Note: the PDK is modified. The flow below ran on IHP SG13G2 with a modified .lib file, in which the cells' delays, pin capacitances and power were randomly rescaled. The results are therefore not those of the original IHP SG13G2. The other PDK files (.lef, .gds, wire RC) are unchanged.

--- config.mk ---
export PLATFORM = ihp-sg13g2
export DESIGN_NAME = trng_collector
export DESIGN_NICKNAME = d
export VERILOG_FILES = /design/src/rtl/trng_collector.sv
export SDC_FILE = /design/constraint.sdc
export NUM_CORES = 1
export LEC_CHECK = 0
export ABC_AREA = 1
export BUFFER_PORTS_ARGS = -buffer_cell sg13g2_buf_4
export CORE_AREA = 24 24 187 142
export DETAILED_ROUTE_END_ITERATION = 16
export DIE_AREA = 0 0 211 166
export LIB_FILES = /design/modified/sg13g2_stdcell_typ_1p20V_25C.lib
export PLACE_DENSITY_LB_ADDON = 0.12
export SETUP_SLACK_MARGIN = 0.5
export SLEW_MARGIN = 0
export SYNTH_ARGS = -nofsm -noshare
export SYNTH_HDL_FRONTEND = slang
export SYNTH_SLANG_ARGS = --single-unit
--- constraint.sdc ---
create_clock -name clk -period 1.2 [get_ports clk]
set_input_delay 0 -clock clk [delete_from_list [all_inputs] [get_ports clk]]
set_output_delay 0 -clock clk [all_outputs]
set_load 0.02 [all_outputs]
--- src/rtl/trng_collector.sv ---
// trng_collector: consumer side of the ring-oscillator TRNG macro.
// The block warms up the macro, optionally debiases the raw bits with a
// von Neumann corrector, and packs the accepted bits into words. The words
// go out over a valid/ready handshake. A repetition-count health test on
// the raw stream latches a sticky failure flag.
module trng_collector #(
  parameter int WORD_WIDTH    = 32,
  parameter bit DEBIAS        = 1'b1,
  parameter int WARMUP_CYCLES = 16,
  parameter int REP_LIMIT     = 32
) (
  input  logic                  clk,
  input  logic                  rst_n,
  input  logic                  enable,
  output logic                  trng_en,
  input  logic                  trng_out,
  output logic [WORD_WIDTH-1:0] rnd_data,
  output logic                  rnd_valid,
  input  logic                  rnd_ready,
  output logic                  health_fail
);

  typedef enum logic [2:0] {
    S_IDLE    = 3'd0,
    S_WARMUP  = 3'd1,
    S_COLLECT = 3'd2,
    S_FULL    = 3'd3,
    S_FAIL    = 3'd4
  } state_e;

  localparam logic [7:0] WARM_LAST = 8'(WARMUP_CYCLES - 1);
  localparam logic [7:0] REP_MAX   = 8'(REP_LIMIT);
  localparam logic [6:0] CNT_LAST  = 7'(WORD_WIDTH - 1);

  state_e                state_q, state_d;
  logic                  trng_en_q, trng_en_d;
  logic [WORD_WIDTH-1:0] data_q, data_d;
  logic                  valid_q, valid_d;
  logic                  hf_q, hf_d;
  logic [7:0]            warm_q, warm_d;
  logic [7:0]            rep_q, rep_d;
  logic                  prev_q, prev_d;
  logic                  first_q, first_d;
  logic                  pair_have_q, pair_have_d;
  logic                  pair_bit_q, pair_bit_d;
  logic [WORD_WIDTH-1:0] shift_q, shift_d;
  logic [6:0]            cnt_q, cnt_d;
  logic [WORD_WIDTH-1:0] hold_q, hold_d;

  logic                  xfer_s;
  logic                  acc_s;
  logic                  acc_bit_s;
  logic [7:0]            rep_next_s;
  logic [WORD_WIDTH-1:0] shift_next_s;

  assign xfer_s = valid_q && rnd_ready;

  // Next-state, health test, debias and packing logic.
  always_comb begin
    state_d      = state_q;
    trng_en_d    = trng_en_q;
    data_d       = data_q;
    valid_d      = xfer_s ? 1'b0 : valid_q;
    hf_d         = hf_q;
    warm_d       = warm_q;
    rep_d        = rep_q;
    prev_d       = prev_q;
    first_d      = first_q;
    pair_have_d  = pair_have_q;
    pair_bit_d   = pair_bit_q;
    shift_d      = shift_q;
    cnt_d        = cnt_q;
    hold_d       = hold_q;
    acc_s        = 1'b0;
    acc_bit_s    = 1'b0;
    rep_next_s   = rep_q;
    shift_next_s = shift_q;

    if (!enable) begin
      // Dropping enable abandons everything except an already-presented word.
      state_d     = S_IDLE;
      trng_en_d   = 1'b0;
      hf_d        = 1'b0;
      warm_d      = 8'd0;
      rep_d       = 8'd0;
      first_d     = 1'b0;
      pair_have_d = 1'b0;
      cnt_d       = 7'd0;
    end else begin
      case (state_q)
        S_IDLE: begin
          state_d   = S_WARMUP;
          trng_en_d = 1'b1;
          warm_d    = 8'd0;
        end
        S_WARMUP: begin
          if (warm_q == WARM_LAST) begin
            state_d     = S_COLLECT;
            first_d     = 1'b1;
            pair_have_d = 1'b0;
            cnt_d       = 7'd0;
          end else begin
            warm_d = warm_q + 8'd1;
          end
        end
        S_COLLECT: begin
          if (first_q || (trng_out != prev_q)) begin
            rep_next_s = 8'd1;
          end else begin
            rep_next_s = rep_q + 8'd1;
          end
          rep_d   = rep_next_s;
          prev_d  = trng_out;
          first_d = 1'b0;
          if (rep_next_s == REP_MAX) begin
            state_d     = S_FAIL;
            hf_d        = 1'b1;
            trng_en_d   = 1'b0;
            pair_have_d = 1'b0;
            cnt_d       = 7'd0;
          end else begin
            if (DEBIAS) begin
              if (!pair_have_q) begin
                pair_have_d = 1'b1;
                pair_bit_d  = trng_out;
              end else begin
                pair_have_d = 1'b0;
                acc_s       = (pair_bit_q != trng_out);
                acc_bit_s   = pair_bit_q;
              end
            end else begin
              acc_s     = 1'b1;
              acc_bit_s = trng_out;
            end
            if (acc_s) begin
              shift_next_s = {shift_q[WORD_WIDTH-2:0], acc_bit_s};
              shift_d      = shift_next_s;
              if (cnt_q == CNT_LAST) begin
                cnt_d = 7'd0;
                // A free (or simultaneously drained) output takes the word directly.
                if (!valid_q || xfer_s) begin
                  data_d  = shift_next_s;
                  valid_d = 1'b1;
                end else begin
                  hold_d  = shift_next_s;
                  state_d = S_FULL;
                end
              end else begin
                cnt_d = cnt_q + 7'd1;
              end
            end else begin
              shift_d = shift_q;
            end
          end
        end
        S_FULL: begin
          if (xfer_s) begin
            data_d  = hold_q;
            valid_d = 1'b1;
            state_d = S_COLLECT;
          end else begin
            state_d = S_FULL;
          end
        end
        S_FAIL: begin
          state_d   = S_FAIL;
          trng_en_d = 1'b0;
        end
        default: begin
          state_d   = S_IDLE;
          trng_en_d = 1'b0;
        end
      endcase
    end
  end

  // State and datapath registers with asynchronous reset.
  always_ff @(posedge clk or negedge rst_n) begin
    if (!rst_n) begin
      state_q     <= S_IDLE;
      trng_en_q   <= 1'b0;
      data_q      <= '0;
      valid_q     <= 1'b0;
      hf_q        <= 1'b0;
      warm_q      <= 8'd0;
      rep_q       <= 8'd0;
      prev_q      <= 1'b0;
      first_q     <= 1'b0;
      pair_have_q <= 1'b0;
      pair_bit_q  <= 1'b0;
      shift_q     <= '0;
      cnt_q       <= 7'd0;
      hold_q      <= '0;
    end else begin
      state_q     <= state_d;
      trng_en_q   <= trng_en_d;
      data_q      <= data_d;
      valid_q     <= valid_d;
      hf_q        <= hf_d;
      warm_q      <= warm_d;
      rep_q       <= rep_d;
      prev_q      <= prev_d;
      first_q     <= first_d;
      pair_have_q <= pair_have_d;
      pair_bit_q  <= pair_bit_d;
      shift_q     <= shift_d;
      cnt_q       <= cnt_d;
      hold_q      <= hold_d;
    end
  end

  assign trng_en     = trng_en_q;
  assign rnd_data    = data_q;
  assign rnd_valid   = valid_q;
  assign health_fail = hf_q;

endmodule

--- ihp-sg13g2_excerpts/config.mk ---
# Some lines of ihp-sg13g2/config.mk
# A value set with ?= is a default, which the design's own settings replace.
export DONT_USE_CELLS += \
sg13g2_lgcp_1 \
sg13g2_sighold \
sg13g2_slgcp_1 \
sg13g2_dfrbp_2
export IO_PLACER_V ?= Metal2
export IO_PLACER_H ?= Metal3
export MIN_ROUTING_LAYER    ?= Metal2
export MAX_ROUTING_LAYER    ?= Metal5
--- ihp-sg13g2_excerpts/tech.lef ---
# Some lines of ihp-sg13g2/lef/sg13g2_tech.lef
LAYER Metal2
  TYPE ROUTING ;
  DIRECTION VERTICAL ;
  PITCH 0.48 ;
  WIDTH 0.20 ;
END Metal2
LAYER Metal3
  TYPE ROUTING ;
  DIRECTION HORIZONTAL ;
  PITCH 0.42 ;
  WIDTH 0.20 ;
END Metal3
LAYER Metal4
  TYPE ROUTING ;
  DIRECTION VERTICAL ;
  PITCH 0.48 ;
  WIDTH 0.20 ;
END Metal4
LAYER Metal5
  TYPE ROUTING ;
  DIRECTION HORIZONTAL ;
  PITCH 0.42 ;
  WIDTH 0.20 ;
END Metal5
# Some lines of ihp-sg13g2/lef/sg13g2_stdcell.lef
SITE CoreSite
  CLASS CORE ;
  SIZE 0.48 BY 3.78 ;
END CoreSite
--- ihp-sg13g2_excerpts/setRC.tcl ---
# Some lines of ihp-sg13g2/setRC.tcl
# kohm/um and pF/um, for estimates until the routed wires are extracted.
set_layer_rc -layer Metal2 -resistance 2.53519E-03 -capacitance 1.69121E-04
set_layer_rc -layer Metal3 -resistance 1.54329E-03 -capacitance 1.82832E-04
set_layer_rc -layer Metal4 -resistance 6.31424E-04 -capacitance 1.66454E-04
set_layer_rc -layer Metal5 -resistance 6.84051E-04 -capacitance 8.57431E-05
set_wire_rc -signal -resistance 2.07259E-03 -capacitance 1.73072E-04
set_wire_rc -clock -resistance 2.48603E-03 -capacitance 1.44812E-04
--- ihp-sg13g2_excerpts/modified/cells.lib ---
/* Modified .lib (not the original IHP SG13G2 values) */
/* An excerpt, not the whole library; the values are the modified ones that the flow read. It holds,
   for a selection of cell families, the type with the most instances after synthesis of the first
   run. Some cells of the worst setup path after synthesis of the first run are included. Some of
   that path's arcs have their delay table, with only the index points near the path's slews and
   loads. Further tables are examples, with their first few index points only. Everything else is
   left out. */
/* /design/modified/sg13g2_stdcell_typ_1p20V_25C.lib (modified) */
library (sg13g2_stdcell_typ_1p20V_25C) {
  delay_model : table_lookup;
  capacitive_load_unit (1,pf);
  leakage_power_unit : "1pW";
  time_unit : "1ns";
  voltage_unit : "1V";
  nom_voltage : 1.2;
  power_lut_template (POWER_7x7ds1) {
    variable_1 : input_transition_time;
    variable_2 : total_output_net_capacitance;
  }
  lu_table_template (TIMING_DELAY_7x7ds1) {
    variable_1 : input_net_transition;
    variable_2 : total_output_net_capacitance;
  }
  power_lut_template (passive_POWER_7x1ds1) {
    variable_1 : input_transition_time;
  }
  cell (sg13g2_a21oi_1) {
    area : 9.072;
    cell_leakage_power : 69.831;
    pin (Y) {
      direction : "output";
      function : "!((A1*A2)+B1)";
      timing () {
        related_pin : "A1";
        timing_sense : negative_unate;
        timing_type : combinational;
        cell_rise (TIMING_DELAY_7x7ds1) {
          index_1 ("0.0186, 0.0966");
          index_2 ("0.001, 0.0234");
          values ( \
            "0.0318989, 0.121518", \
            "0.0494005, 0.14359" \
          );
        }
      }
    }
    pin (A1) {
      direction : "input";
      capacitance : 0.00319476;
    }
    pin (A2) {
      direction : "input";
      capacitance : 0.00323246;
    }
    pin (B1) {
      direction : "input";
      capacitance : 0.00305099;
    }
  }
  cell (sg13g2_buf_2) {
    area : 9.072;
    cell_leakage_power : 99.8498;
    pin (X) {
      direction : "output";
      function : "A";
    }
    pin (A) {
      direction : "input";
      capacitance : 0.00209541;
    }
  }
  cell (sg13g2_buf_8) {
    area : 23.5872;
    pin (X) {
      direction : "output";
      function : "A";
      timing () {
        related_pin : "A";
        timing_sense : positive_unate;
        timing_type : combinational;
        cell_fall (TIMING_DELAY_7x7ds1) {
          index_1 ("0.0186, 0.0966, 0.174");
          index_2 ("0.001, 0.1872, 0.312");
          values ( \
            "0.0460198, 0.0938663, 0.11994", \
            "0.0731445, 0.121874, 0.147992", \
            "0.091204, 0.141513, 0.167642" \
          );
        }
      }
    }
    pin (A) {
      direction : "input";
      capacitance : 0.00685262;
    }
  }
  cell (sg13g2_dfrbpq_1) {
    area : 48.9888;
    cell_leakage_power : 367.572;
    pin (Q) {
      direction : "output";
      function : "IQ";
      timing () {
        related_pin : "CLK";
        timing_sense : non_unate;
        timing_type : rising_edge;
        cell_rise (TIMING_DELAY_7x7ds1) {
          index_1 ("0.0186, 0.0966");
          index_2 ("0.001, 0.0234");
          values ( \
            "0.128176, 0.181676", \
            "0.158984, 0.212956" \
          );
        }
      }
    }
    pin (CLK) {
      direction : "input";
      capacitance : 0.00204956;
      internal_power () {
        rise_power (passive_POWER_7x1ds1) {
          index_1 ("0.0186, 0.0966");
          values ( \
            "0.00938978, 0.00906142" \
          );
        }
      }
    }
    pin (D) {
      direction : "input";
      capacitance : 0.00105052;
    }
    pin (RESET_B) {
      direction : "input";
      capacitance : 0.00376413;
    }
    ff (IQ,IQN) {
      clear : "RESET_B'";
      clocked_on : "CLK";
      next_state : "D";
    }
  }
  cell (sg13g2_inv_1) {
    area : 5.4432;
    cell_leakage_power : 52.9227;
    pin (Y) {
      direction : "output";
      function : "!(A)";
    }
    pin (A) {
      direction : "input";
      capacitance : 0.00206456;
    }
  }
  cell (sg13g2_inv_4) {
    area : 10.8864;
    pin (Y) {
      direction : "output";
      function : "!(A)";
      timing () {
        related_pin : "A";
        timing_sense : negative_unate;
        timing_type : combinational;
        cell_rise (TIMING_DELAY_7x7ds1) {
          index_1 ("0.0186, 0.0966");
          index_2 ("0.001, 0.0936");
          values ( \
            "0.0130338, 0.0658395", \
            "0.0242315, 0.0989227" \
          );
        }
      }
    }
    pin (A) {
      direction : "input";
      capacitance : 0.00807919;
    }
  }
  cell (sg13g2_mux2_1) {
    area : 18.144;
    cell_leakage_power : 199.535;
    pin (X) {
      direction : "output";
      function : "(!S*A0)+(S*A1)";
      timing () {
        related_pin : "A0";
        timing_sense : positive_unate;
        timing_type : combinational;
        cell_rise (TIMING_DELAY_7x7ds1) {
          index_1 ("0.0186, 0.0966, 0.174");
          index_2 ("0.001, 0.0234");
          values ( \
            "0.0583219, 0.110455", \
            "0.0845385, 0.136917", \
            "0.102379, 0.155416" \
          );
        }
      }
    }
    pin (A0) {
      direction : "input";
      capacitance : 0.0025303;
    }
    pin (A1) {
      direction : "input";
      capacitance : 0.002625;
    }
    pin (S) {
      direction : "input";
      capacitance : 0.00459578;
    }
  }
  cell (sg13g2_nand2_1) {
    area : 7.2576;
    cell_leakage_power : 69.0588;
    pin (Y) {
      direction : "output";
      function : "!(A*B)";
      internal_power () {
        related_pin : "B";
        rise_power (POWER_7x7ds1) {
          index_1 ("0.0186, 0.0966, 0.174");
          index_2 ("0.001, 0.0234, 0.039");
          values ( \
            "0.00272377, 0.00292979, 0.00289532", \
            "0.00251076, 0.00273971, 0.00274696", \
            "0.00267321, 0.0026536, 0.00270541" \
          );
        }
      }
    }
    pin (A) {
      direction : "input";
      capacitance : 0.00279935;
    }
    pin (B) {
      direction : "input";
      capacitance : 0.00288878;
    }
  }
  cell (sg13g2_nand2_2) {
    area : 10.8864;
    pin (Y) {
      direction : "output";
      function : "!(A*B)";
      timing () {
        related_pin : "A";
        timing_sense : negative_unate;
        timing_type : combinational;
        cell_fall (TIMING_DELAY_7x7ds1) {
          index_1 ("0.0186, 0.0966, 0.174");
          index_2 ("0.001, 0.0468");
          values ( \
            "0.0272038, 0.125917", \
            "0.0476909, 0.166487", \
            "0.0592502, 0.201726" \
          );
        }
      }
    }
    pin (A) {
      direction : "input";
      capacitance : 0.00542387;
    }
    pin (B) {
      direction : "input";
      capacitance : 0.00554174;
    }
  }
  cell (sg13g2_nor2_1) {
    area : 7.2576;
    cell_leakage_power : 72.1434;
    pin (Y) {
      direction : "output";
      function : "!(A+B)";
    }
    pin (A) {
      direction : "input";
      capacitance : 0.00273661;
    }
    pin (B) {
      direction : "input";
      capacitance : 0.00262715;
    }
  }
  cell (sg13g2_nor2_2) {
    area : 10.8864;
    pin (Y) {
      direction : "output";
      function : "!(A+B)";
      timing () {
        related_pin : "B";
        timing_sense : negative_unate;
        timing_type : combinational;
        cell_rise (TIMING_DELAY_7x7ds1) {
          index_1 ("0.0186, 0.0966");
          index_2 ("0.001, 0.0234");
          values ( \
            "0.0323033, 0.10329", \
            "0.0536483, 0.138572" \
          );
        }
      }
    }
    pin (A) {
      direction : "input";
      capacitance : 0.00522299;
    }
    pin (B) {
      direction : "input";
      capacitance : 0.00504389;
    }
  }
  cell (sg13g2_o21ai_1) {
    area : 9.072;
    cell_leakage_power : 96.2464;
    pin (Y) {
      direction : "output";
      function : "!((A1+A2)*B1)";
      timing () {
        related_pin : "A2";
        timing_sense : negative_unate;
        timing_type : combinational;
        cell_rise (TIMING_DELAY_7x7ds1) {
          index_1 ("0.0186, 0.0966");
          index_2 ("0.001, 0.0234, 0.039");
          values ( \
            "0.0368448, 0.136309, 0.203954", \
            "0.0553754, 0.158755, 0.226621" \
          );
        }
      }
      internal_power () {
        related_pin : "B1";
        rise_power (POWER_7x7ds1) {
          index_1 ("0.0186, 0.0966, 0.174");
          index_2 ("0.001, 0.0234, 0.039");
          values ( \
            "0.00214041, 0.00278949, 0.00277986", \
            "0.00194658, 0.00249118, 0.00254044", \
            "0.00213398, 0.00230836, 0.00248069" \
          );
        }
      }
    }
    pin (A1) {
      direction : "input";
      capacitance : 0.00252866;
    }
    pin (A2) {
      direction : "input";
      capacitance : 0.00250545;
    }
    pin (B1) {
      direction : "input";
      capacitance : 0.00240722;
    }
  }
  cell (sg13g2_or2_1) {
    area : 9.072;
    pin (X) {
      direction : "output";
      function : "(A+B)";
      timing () {
        related_pin : "B";
        timing_sense : positive_unate;
        timing_type : combinational;
        cell_fall (TIMING_DELAY_7x7ds1) {
          index_1 ("0.0186, 0.0966");
          index_2 ("0.001, 0.0234, 0.039");
          values ( \
            "0.0533301, 0.0934929, 0.115724", \
            "0.0731457, 0.113845, 0.136277" \
          );
        }
      }
    }
    pin (A) {
      direction : "input";
      capacitance : 0.00180219;
    }
    pin (B) {
      direction : "input";
      capacitance : 0.0016769;
    }
  }
  cell (sg13g2_or3_1) {
    area : 12.7008;
    cell_leakage_power : 125.581;
    pin (X) {
      direction : "output";
      function : "(A+B+C)";
    }
    pin (A) {
      direction : "input";
      capacitance : 0.00189379;
    }
    pin (B) {
      direction : "input";
      capacitance : 0.00184517;
    }
    pin (C) {
      direction : "input";
      capacitance : 0.00175425;
    }
  }
  cell (sg13g2_xnor2_1) {
    area : 14.5152;
    cell_leakage_power : 101.279;
    pin (Y) {
      direction : "output";
      function : "!(A^B)";
      timing () {
        related_pin : "A";
        timing_sense : non_unate;
        timing_type : combinational;
        cell_rise (TIMING_DELAY_7x7ds1) {
          index_1 ("0.0186, 0.0966");
          index_2 ("0.001, 0.0234");
          values ( \
            "0.042429, 0.145404", \
            "0.0639115, 0.170495" \
          );
        }
      }
    }
    pin (A) {
      direction : "input";
      capacitance : 0.00404769;
    }
    pin (B) {
      direction : "input";
      capacitance : 0.00366358;
    }
  }
}
(results with the modified .lib)
# Use of the excerpt's cells after synthesis of the first run
[synth_cells_by_type] cell_type="o21ai_1" n=196 area_um2=1778.1
[synth_cells_by_type] cell_type="dfrbpq_1" n=128 area_um2=6270.6
[synth_cells_by_type] cell_type="nand2_1" n=128 area_um2=929.0
[synth_cells_by_type] cell_type="inv_1" n=109 area_um2=593.3
[synth_cells_by_type] cell_type="nor2_1" n=23 area_um2=166.9
[synth_cells_by_type] cell_type="buf_2" n=16 area_um2=145.2
[synth_cells_by_type] cell_type="a21oi_1" n=15 area_um2=136.1
[synth_cells_by_type] cell_type="nand2_2" n=5 area_um2=54.4
[synth_cells_by_type] cell_type="nor2_2" n=4 area_um2=43.5
[synth_cells_by_type] cell_type="xnor2_1" n=2 area_um2=29.0
[synth_cells_by_type] cell_type="or3_1" n=2 area_um2=25.4
[synth_cells_by_type] cell_type="or2_1" n=2 area_um2=18.1
[synth_cells_by_type] cell_type="buf_8" n=1 area_um2=23.6
[synth_cells_by_type] cell_type="mux2_1" n=1 area_um2=18.1
[synth_cells_by_type] cell_type="inv_4" n=1 area_um2=10.9
[synth_cells_by_type] cell_type="other types (14)" n=46 area_um2=542.4
[synth_cells_by_type] cell_type="all cells" n=679 area_um2=10784.7

# Slew, load and delay along the worst setup path after synthesis of the first run
# Ideal clock, no wire load.
[synth_launch] kind="flip-flop to flip-flop" launch_clock_arrival_ns=0.0000
[synth_path_arcs] cell_type="dfrbpq_1" pins="CLK to Q" edge_in_out="rise to rise" input_slew_ns=0.0000 load_pF=0.0106 arc_delay_ns=0.1436
[synth_path_arcs] cell_type="nand2_2" pins="B to Y" edge_in_out="rise to fall" input_slew_ns=0.0442 load_pF=0.0105 arc_delay_ns=0.0616
[synth_path_arcs] cell_type="inv_4" pins="A to Y" edge_in_out="fall to rise" input_slew_ns=0.0469 load_pF=0.0109 arc_delay_ns=0.0236
[synth_path_arcs] cell_type="nand2_2" pins="A to Y" edge_in_out="rise to fall" input_slew_ns=0.0186 load_pF=0.0103 arc_delay_ns=0.0472
[synth_path_arcs] cell_type="nor2b_2" pins="A to Y" edge_in_out="fall to rise" input_slew_ns=0.0447 load_pF=0.0093 arc_delay_ns=0.0656
[synth_path_arcs] cell_type="nand2_2" pins="A to Y" edge_in_out="rise to fall" input_slew_ns=0.0626 load_pF=0.0120 arc_delay_ns=0.0653
[synth_path_arcs] cell_type="nor2_2" pins="B to Y" edge_in_out="fall to rise" input_slew_ns=0.0537 load_pF=0.0083 arc_delay_ns=0.0671
[synth_path_arcs] cell_type="nand3_1" pins="A to Y" edge_in_out="rise to fall" input_slew_ns=0.0602 load_pF=0.0028 arc_delay_ns=0.0678
[synth_path_arcs] cell_type="buf_4" pins="A to X" edge_in_out="fall to fall" input_slew_ns=0.0548 load_pF=0.0153 arc_delay_ns=0.0656
[synth_path_arcs] cell_type="or2_1" pins="B to X" edge_in_out="fall to fall" input_slew_ns=0.0204 load_pF=0.0067 arc_delay_ns=0.0641
[synth_path_arcs] cell_type="buf_8" pins="A to X" edge_in_out="fall to fall" input_slew_ns=0.0242 load_pF=0.0450 arc_delay_ns=0.0593
[synth_path_arcs] cell_type="buf_16" pins="A to X" edge_in_out="fall to fall" input_slew_ns=0.0236 load_pF=0.0236 arc_delay_ns=0.0508
[synth_path_arcs] cell_type="o21ai_1" pins="A2 to Y" edge_in_out="fall to rise" input_slew_ns=0.0150 load_pF=0.0010 arc_delay_ns=0.0362
[synth_path_end] arrival_time_ns=0.8178 required_time_ns=1.1021 setup_slack_ns=0.2843

(results with the modified .lib)
==> results of run 1 <==
## registers in the layout, summed over array words and instances, names as in the netlist
register and flops:
state_q 3, first_q 1, cnt_q 7, prev_q 1
health_fail 1, pair_have_q 1, pair_bit_q 1, rnd_valid 1
shift_q 31, warm_q 8, rnd_data 32, trng_en 1
rep_q 8, hold_q 32
## metal layers
metal,routed length (microns),up-vias,GRT usage (%)
Metal5,7,-,0
Metal3,9991,254,12.54
Metal4,1453,4,0.04935
Metal2,13510,2743,22.08
Metal1,-,2795,-
## final timing paths
path                            start            to  cells after the start
setup reg to reg             cnt_q[0]      cnt_q[6]                     16
min in group asynchronous       rst_n  rnd_data[11]                      2
setup / recovery             cnt_q[0]      cnt_q[6]                     16
max in group asynchronous       rst_n      cnt_q[6]                      5
hold / removal              rnd_ready     rnd_valid                      4
hold reg to reg            hold_q[22]    hold_q[22]                      2
## cell usage after synthesis (3+ instances only)
cell and n:
buf_2 16, nor2_2 4, o21ai_1 196, dfrbpq_1 128, nand2_1 128, inv_1 109, nand2_2 5, nor2_1 23
nand3_1 7, buf_1 15, a22oi_1 3, a21oi_1 15, buf_16 3, nor3_1 6
## area by class of cell
type,count,share of cell area [%]
inverter,111,4.364
multi-input combinational,404,25.06
clock buffer,50,9.825
sequential,128,40.87
timing repair buffer,236,19.87
## through the flow
| stage | setup WS [ns] | hold WS, ns | total power, uW |
|---|---|---|---|
| after global placement | 0.1414 | 0.1357 | 9241 |
| after detailed placement | 0.08332 | 0.1454 | 9300 |
| after floorplan | 0.2846 | 0.07955 | 8234 |
| final | 0.08246 | -0.006252 | 14420 |
| after global routing | 0.01273 | -0.02803 | 15060 |
| after CTS | 0.2036 | -0.02310 | 14030 |
## cell usage in the layout (no fill, tap or decap), drive strengths merged, types with 3 or more instances in the layout
master | synthesis | final
nand3 | 7 | 7
inv | 111 | 111
nor2 | 27 | 27
nor2b | 4 | 4
dfrbpq | 128 | 128
nor3 | 6 | 6
a22oi | 3 | 3
nand2 | 133 | 133
buf | 36 | 283
o21ai | 196 | 196
a21oi | 15 | 15
dlygate4sd3 | 0 | 3
## cells by family after synthesis
family                 Yosys count
flip-flops                     128
AND/OR/NAND/NOR                185
XOR/XNOR                         4
buffers and inverters          147
multiplexers                     1
AO/OA/AOI/OAI                  214
## worst max-delay path: cells and delay by family (launching register included)
| family | cells | cell delay (ns) |
|---|---|---|
| flops | 1 | 0.15 |
| xor+xnor | 1 | 0.09 |
| buf+inv | 8 | 0.35 |
| compound gates | 1 | 0.04 |
| simple gates | 6 | 0.36 |
## report_power, final
| group | total, uW | switching, uW | internal, uW |
|---|---|---|---|
| sequential | 6560 | 402 | 6150 |
| clock | 4560 | 1370 | 3190 |
| combinational | 3300 | 1830 | 1470 |
| total | 14400 | 3610 | 10800 |
## repair_timing
item | 4_1_cts | 5_1_grt
gates resized for setup | 119 | 97
endpoints found under the hold margin | 12 | 1
setup endpoints to repair | 126 | 127
gates cloned | 0 | 0
setup buffers | 84 | 34
pin swaps | 21 | 33
==> flow_summary_export.csv, run 1 <==
group,metric,value,unit
die,die-height,166,microns
setup_path,start_kind,"register",
setup_path,path_max_fanout,2,
layout,area_growth,42.63,%
drt,antenna_left,0,
sta,slew_headroom,93.21,%
global_routing,first_global_vias,5443,
logic_synthesis,synth.distinct_cells,29,
layout,n_antenna_cell,0,
logic_synthesis,yosysWarnings,1,
logic_synthesis,synth_ff_type,"dfrbpq_1",
drt,wl_per_cell,26.87,microns
layout,multi_input_area,3856,sq um
logic_synthesis,synthCells,679,
clock_network,ctsLongestPathBuffers,3,
logic_synthesis,synth_compound_area_share,18.05,%
drt,via_per_inst,6.239,
logic_synthesis,synth_xor_area_share,0.5384,%
die,design.die.area,35030,sq um
logic_synthesis,synth.area.mux_share,0.1682,%
placement,gp_congestion,0.4773,
clock_network,cts_max_level,5,
placement,dp_hpwl,13.29,mm
power,powerDensity,937.3,nW/um^2
sta,skew,0.009069,ns
setup_path,critPathSlowestCell,"dfrbpq_2",
die,start_util,58.45,%
logic_synthesis,syn_avg_cell_area,15.88,sq um
setup_path,path_common_cell,"buf_1",
logic_synthesis,synth_top_area_share,58.14,%
drt,drt_wl_total,24.96,mm
global_routing,grt_max_degree,17,
drt,first_pass_iters,5,
placement,io_buffers,39,
global_routing,gr-usage-all-layers,8.413,%
setup_path,slowest_delay,0.15,ns
layout,design_area,15380,sq um
drt,vias,5796,
clock_network,postCtsHoldBufs,3,
setup_path,path_cells,"nand2_2 -> inv_4 -> nand2_2 -> nor2b_2 -> nand2_2 -> buf_1 -> buf_1 -> buf_1 -> buf_1 -> buf_1 -> buf_1 -> buf_2 -> nor2_2 -> xnor2_1 -> nand2_2 -> o21ai_1",
sta,rsz0062_at_grt,"true",
global_routing,grt_pass1_wl,35.15,mm
die,core,18450,sq um
clock_network,clock_sinks,128,
power,p_leak,0.2768,uW
layout,fin_nets,935,
die,ios,40,
drt,drt_iter0_drc,565,
clock_network,numCtsBuffers,49,
power,peakVddDrop,19.47,mV
sta,setup_viol,0,
setup_path,critPathCaptureType,"register",
status,outcome,"finished, violations left",
sta,finalCriticalPeriod,1.118,ns
die,rows,30,
sta,finalCritPeriodShare,93.13,%
logic_synthesis,synth_area,10780,sq um
sta,max_freq,0.8948,GHz
sta,finalHoldWorstSlack,-0.006252,ns
setup_path,crit_type,"register to register",
logic_synthesis,ys_seq_area_share,58.14,%
die,nWellTaps,0,
sta,hold_viol,1,
sta,drv_fanout,1,
layout,drive_above_1_share,32.62,%
global_routing,overflow,0,
global_routing,grt_antenna_before_repair,0,
status,failed_checks,"negative hold slack, max-fanout violations",
worst_hold_path,hold_path_class,"input port to register",
logic_synthesis,synth_comb_area_leader,"compound AO/OA/AOI/OAI gates",
logic_synthesis,syn_nets,684,
clock_network,clock_latency,0.24,ns
setup_path,cp.required,1.33,ns
setup_path,reg2reg_setup_slack,0.08,ns
logic_synthesis,yosys-top-cells-area,"dfrbpq_1, o21ai_1, nand2_1",
logic_synthesis,synth-simple-area-share,13.46,%
logic_synthesis,ys_ff_latch,128,
layout,seqCellArea,6287,sq um
logic_synthesis,yosysTopAreaCell,"dfrbpq_1",
sta,tightest_slew,0.1702,ns
placement,place_area,11710,sq um
job,drv_cap,0,
clock_network,tritoncts,"done",
drt,drc,0,
layout,fin_util,83.36,%
layout,fillers,590,
setup_path,worstPathArrival,1.24,ns
sta,setup_tns,0,ns
layout,fin_cells,929,
clock_network,clk_pin_slew_worst_paths,0.02,ns
sta,final_max_slew_viol_count,0,
clock_network,root_buffer,"buf_8",
die,fp.dieW,211,microns
placement,placed_cells,758,
Note: power is estimated with default switching activity, not from simulation.
==> run 2, diff against run 1 <==
- clock period: 1.2 -> 1.25 ns (I/O delays scaled with it)
(results with the modified .lib)
==> run 2 against run 1 <==
Effect of this change:
- the flow finishes with violations (max-fanout violations)
- fmax grew 3.1%
- critical endpoint is now cnt_q[2]
- final cell count shrank 2.4%
- via count shrank 6.2%
- die area is the same
- critical path depth grew 2
- cell area shrank 4.2%
- core utilization shrank 3.5 points
- global-route usage shrank 0.37 points
- combinational power shrank 6.4%
- clock-buffer cell count is the same
==> flow_summary_export.csv, run 2 (synthesis results as in run 1) <==
group,metric,value,unit
setup_path,start_kind,"register",
power,p_sw_share,24.33,%
drt,antenna_left,0,
status,outcome,"finished, violations left",
clock_network,root_buffer,"buf_8",
clock_network,numCtsBuffers,49,
placement,dp_hpwl,13.83,mm
sta,hold_viol,0,
sta,setup_viol,0,
global_routing,gr-usage-metal4,0.2097,%
drt,drt_iter0_drc,272,
setup_path,r2r_end,"cnt_q[2]",
clock_network,clock_latency,0.23,ns
sta,tightest_slew,0.1636,ns
layout,fillers,661,
setup_path,crit_cells,18,
global_routing,grt_use_metal2,20.11,%
clock_network,clock_sinks,128,
die,design.die.area,35030,sq um
power,p_comb_share,22.6,%
setup_path,critPathCaptureType,"register",
global_routing,grt_antenna_before_repair,0,
layout,n_antenna_cell,0,
setup_path,crit_type,"register to register",
setup_path,setup.worst_path.end,"cnt_q[2]",
status,failed_checks,"max-fanout violations",
power,internal-power,10360,uW
sta,drv_fanout,1,
global_routing,top_usage_layer,"Metal2",
setup_path,reg2reg_setup_slack,0.17,ns
sta,rsz0062_at_grt,"true",
die,die-height,166,microns
setup_path,critPathBufInv,14,
drt,via_per_inst,5.996,
setup_path,rr_worst_depth,18,
die,ios,40,
layout,final_common_cell,"o21ai_1",
setup_path,critPathLaunch,"cnt_q[1]",
clock_network,ctsLongestPathBuffers,3,
job,drv_cap,0,
power,seq_power_share,45.9,%
clock_network,cts_max_level,5,
clock_network,tritoncts,"done",
sta,final_max_slew_viol_count,0,
power,peakVddDrop,19.62,mV
sta,finalCritPeriodShare,86.69,%
setup_path,critPathSlowestCell,"dfrbpq_2",
global_routing,grt_pass1_wl,33.98,mm
layout,area_growth,36.64,%
sta,setup_tns,0,ns
die,core,18450,sq um
drt,drc,0,
layout,fin_nets,913,
placement,io_buffers,39,
setup_path,cp.required,1.38,ns
global_routing,first_global_vias,5401,
clock_network,clk_pin_slew_worst_paths,0.02,ns
worst_hold_path,hold_path_class,"input port to register",
drt,wl_per_cell,24.06,microns
global_routing,grt_max_degree,17,
global_routing,metal3_usage,12.66,%
setup_path,r2r_start,"cnt_q[1]",
power,clkPwrFrac,31.5,%
sta,skew,0.004737,ns
setup_path,worstPathArrival,1.21,ns
die,fp.dieW,211,microns
global_routing,gr-usage-all-layers,8.045,%
drt,drt_wl_total,21.83,mm
setup_path,slowest_delay,0.15,ns
die,rows,30,
setup_path,path_max_fanout,2,
power,powerDensity,929.1,nW/um^2
power,p_leak,0.3009,uW
setup_path,path_common_cell,"buf_1",
sta,slew_headroom,93.48,%
die,start_util,58.45,%
setup_path,path_cells,"nand2_2 -> buf_1 -> buf_1 -> buf_1 -> buf_1 -> buf_1 -> buf_1 -> buf_1 -> buf_1 -> buf_1 -> buf_1 -> buf_1 -> buf_1 -> buf_1 -> buf_1 -> nor2_2 -> o21ai_1 -> o21ai_1",
drt,vias,5438,
layout,fin_util,79.86,%
layout,drive_above_1_share,30.43,%
sta,max_freq,0.9228,GHz
worst_hold_path,min_path_cells,4,
layout,final_cell_mix,"o21ai_1, dfrbpq_1, buf_1",
die,nWellTaps,0,
global_routing,overflow,0,
power,power.switching,3331,uW
placement,gp_congestion,0.4873,
drt,first_pass_iters,4,
setup_path,crit_family,"buffers and inverters",
sta,finalCriticalPeriod,1.084,ns
==> run 2: final cells by class <==
class / instances / area (sq um) / share of cell area, %
Sequential cell: 128 / 6285 / 42.65
Multi-Input combinational cell: 404 / 3792 / 25.73
Timing Repair Buffer: 214 / 2488 / 16.88
Clock buffer: 50 / 1511 / 10.26
Inverter: 111 / 660.4 / 4.482
==> run 2: through the flow <==
step	worst slack [ns]	hold WS (ns)	area [sq um]	total power, uW	std cells
floorplan	0.3346	0.07955	11310	7905	679
global placement	0.1474	0.1416	11710	8872	760
detailed placement	0.06591	0.1419	11710	8972	760
CTS	0.2304	0.0001252	14300	13570	865
global route	0.08988	0.02852	14740	14340	907
finish	0.1663	0.02477	14740	13690	907
==> run 2: routing by layer <==
layer | wire length, microns | vias to the layer above | share of wire [%]
Metal1 | - | 2752 | -
Metal2 | 11770 | 2523 | 54
Metal3 | 9189 | 163 | 42
Metal4 | 864 | 0 | 4.0
Metal5 | 0 | - | 0
==> run 2: repair_timing <==
item	in CTS	in global routing
setup endpoints to repair	124	126
pin swaps	16	23
resized for setup	133	29
setup buffers	52	42
hold buffers	3	0
hold endpoints to repair	14	0
==> run 2: worst register-to-register path: cells and delay by family, from the launching register on <==
family / cells / stage delay [ns]
simple gates: 2 / 0.10
flops: 1 / 0.15
compound gates: 2 / 0.09
buf+inv: 14 / 0.65
==> run 2: power by group through the flow <==
stage	Combinational, uW	Clock (uW)	Sequential [uW]
after floorplan	1420	0	6480
after global placement	2620	0	6250
after detailed placement	2690	0	6280
after CTS	2960	4340	6280
after global routing	3430	4560	6360
final	3090	4320	6280
==> run 2: worst min path at each step <==
stage | from | to | slack (ns)
after floorplan | rst_n | cnt_q[0] | 0.08
after global placement | enable | trng_en | 0.14
after detailed placement | enable | trng_en | 0.14
after global routing | rnd_ready | rnd_valid | 0.03
final | rnd_ready | rnd_valid | 0.02
after CTS | rnd_ready | rnd_valid | 0.0001
==> run 3, diff against run 2 <==
- SETUP_SLACK_MARGIN: 0.5 -> 0.3
(results with the modified .lib)
==> run 3 against run 2 <==
Effect of this change:
- the run still ends with max-fanout violations unresolved
- via count increased by 0.79%
- clock skew grew 0.010 ns
- die area unchanged
- core utilization increased by 2.2 points
- power grew 0.19%
- final cell count fell by 1.9%
- critical path depth shrank 2
- combinational power about the same
- clock-buffer cell count shrank 1
- clock power about the same
- routed wire length rose by 3.9%
- hold slack better by 0.029 ns
- critical endpoint is now cnt_q[4]
==> flow_summary_export.csv, run 3 (synthesis results as in run 1) <==
group,metric,value,unit
setup_path,reg2reg_setup_slack,0.1,ns
clock_network,clock_latency,0.24,ns
sta,hold_viol,0,
setup_path,path_common_cell,"buf_1",
drt,antenna_left,0,
global_routing,grt_antenna_before_repair,0,
sta,setup_tns,0,ns
setup_path,slowest_delay,0.16,ns
layout,final_cell_mix,"o21ai_1, dfrbpq_1, inv_1",
drt,via_per_inst,6.158,
setup_path,setup.worst_path.end,"cnt_q[4]",
setup_path,worstPathArrival,1.28,ns
placement,gp_congestion,0.4789,
die,ios,40,
sta,finalCritPeriodShare,92.38,%
clock_network,tritoncts,"done",
sta,finalCriticalPeriod,1.155,ns
power,p_leak,0.2857,uW
drt,drc,0,
worst_hold_path,hold_path_class,"input port to register",
drt,vias,5481,
die,design.die.area,35030,sq um
global_routing,grt_max_degree,17,
sta,final_max_slew_viol_count,0,
drt,drt_iter0_drc,422,
sta,drv_fanout,1,
global_routing,gr-usage-all-layers,8.092,%
sta,max_freq,0.8660,GHz
clock_network,numCtsBuffers,49,
die,nWellTaps,0,
job,drv_cap,0,
setup_path,r2r_end,"cnt_q[4]",
layout,fin_nets,897,
clock_network,cts_max_level,5,
die,core,18450,sq um
drt,wl_per_cell,25.48,microns
layout,final_common_cell,"o21ai_1",
layout,drive_above_1_share,28.88,%
clock_network,ctsLongestPathBuffers,3,
global_routing,first_global_vias,5273,
setup_path,r2r_start,"cnt_q[0]",
setup_path,crit_type,"register to register",
layout,fillers,619,
setup_path,critPathLaunch,"cnt_q[0]",
drt,drt_wl_total,22.68,mm
setup_path,cp.required,1.38,ns
setup_path,rr_worst_depth,16,
layout,n_antenna_cell,0,
drt,first_pass_iters,4,
power,powerDensity,905.6,nW/um^2
sta,skew,0.01489,ns
setup_path,path_max_fanout,3,
sta,setup_viol,0,
clock_network,clk_pin_slew_worst_paths,0.02,ns
sta,tightest_slew,0.2214,ns
die,start_util,58.45,%
clock_network,root_buffer,"buf_8",
placement,io_buffers,39,
status,outcome,"finished, violations left",
layout,fin_util,82.09,%
die,rows,30,
clock_network,clock_sinks,128,
layout,area_growth,40.46,%
sta,rsz0062_at_grt,"true",
setup_path,critPathSlowestCell,"dfrbpq_2",
global_routing,grt_pass1_wl,33.94,mm
setup_path,critPathCaptureType,"register",
placement,dp_hpwl,13.68,mm
die,die-height,166,microns
status,failed_checks,"max-fanout violations",
setup_path,path_cells,"nand2_2 -> inv_4 -> nand2_2 -> nor2b_2 -> buf_1 -> buf_1 -> buf_1 -> buf_1 -> buf_1 -> buf_1 -> buf_1 -> buf_1 -> buf_1 -> xor2_1 -> nand2_1 -> o21ai_1",
setup_path,start_kind,"register",
sta,slew_headroom,91.17,%
die,fp.dieW,211,microns
global_routing,overflow,0,
power,peakVddDrop,10.64,mV
worst_hold_path,min_path_cells,4,
## run 3: cell count changes in the layout (fill, tap and decap cells not counted), sizes merged
cell  previous run  this run
buf            261       244
## run 3: worst max-delay path, delay by kind of cell, from the launching register on
| kind | cells | cell delay (ns) |
|---|---|---|
| flops | 1 | 0.16 |
| simple gates | 4 | 0.27 |
| compound gates | 1 | 0.06 |
| buf+inv | 10 | 0.46 |
| xor+xnor | 1 | 0.10 |
## run 3: worst min path at each step
stage               slack, ns       from         to
floorplan                0.08      rst_n   cnt_q[0]
global route             0.06  rnd_ready  rnd_valid
detailed placement       0.14     enable    trng_en
finish                   0.05  rnd_ready  rnd_valid
CTS                      0.02  rnd_ready  rnd_valid
global placement         0.14     enable    trng_en
## run 3: what timing repair did
item                                    4_1_cts  5_1_grt
endpoints found under the setup margin      109      119
hold endpoints to repair                      8        0
setup buffers                                52       26
hold buffers                                  3        0
pin swaps                                    21       25
gates resized for setup                     104      138
## run 3: layout make-up
type / instances / area (sq um) / area share (%)
repair buffers: 198 / 2987 / 19.71
clock buffers: 49 / 1504 / 9.929
multi-input cells: 404 / 3754 / 24.78
flip-flops and latches: 128 / 6285 / 41.49
inverters: 111 / 618.7 / 4.084
## run 3: metal layers
metal | track usage, % | up-vias | routed length (microns)
Metal5 | 0 | - | 0
Metal4 | 0.1480 | 0 | 1105
Metal3 | 13.02 | 199 | 9576
Metal2 | 19.92 | 2569 | 12000
Metal1 | - | 2713 | -
## run 3: per-stage QoR
step	instance area (sq um)	setup WS, ns	hold slack [ns]	instances	total power, uW
4_1_cts	13890	0.2357	0.02269	864	13360
6_report	15150	0.09529	0.05350	890	13720
3_5_place_dp	11490	0.1319	0.1395	760	8846
2_1_floorplan	10780	0.3343	0.07955	679	7716
3_3_place_gp	11490	0.1369	0.1400	760	8776
5_1_grt	15150	0.006235	0.05796	890	14340
## run 3: power breakdown
group | switching, uW | internal, uW
Combinational | 1710 | 1390
Clock | 1300 | 3050
Sequential | 360 | 5900
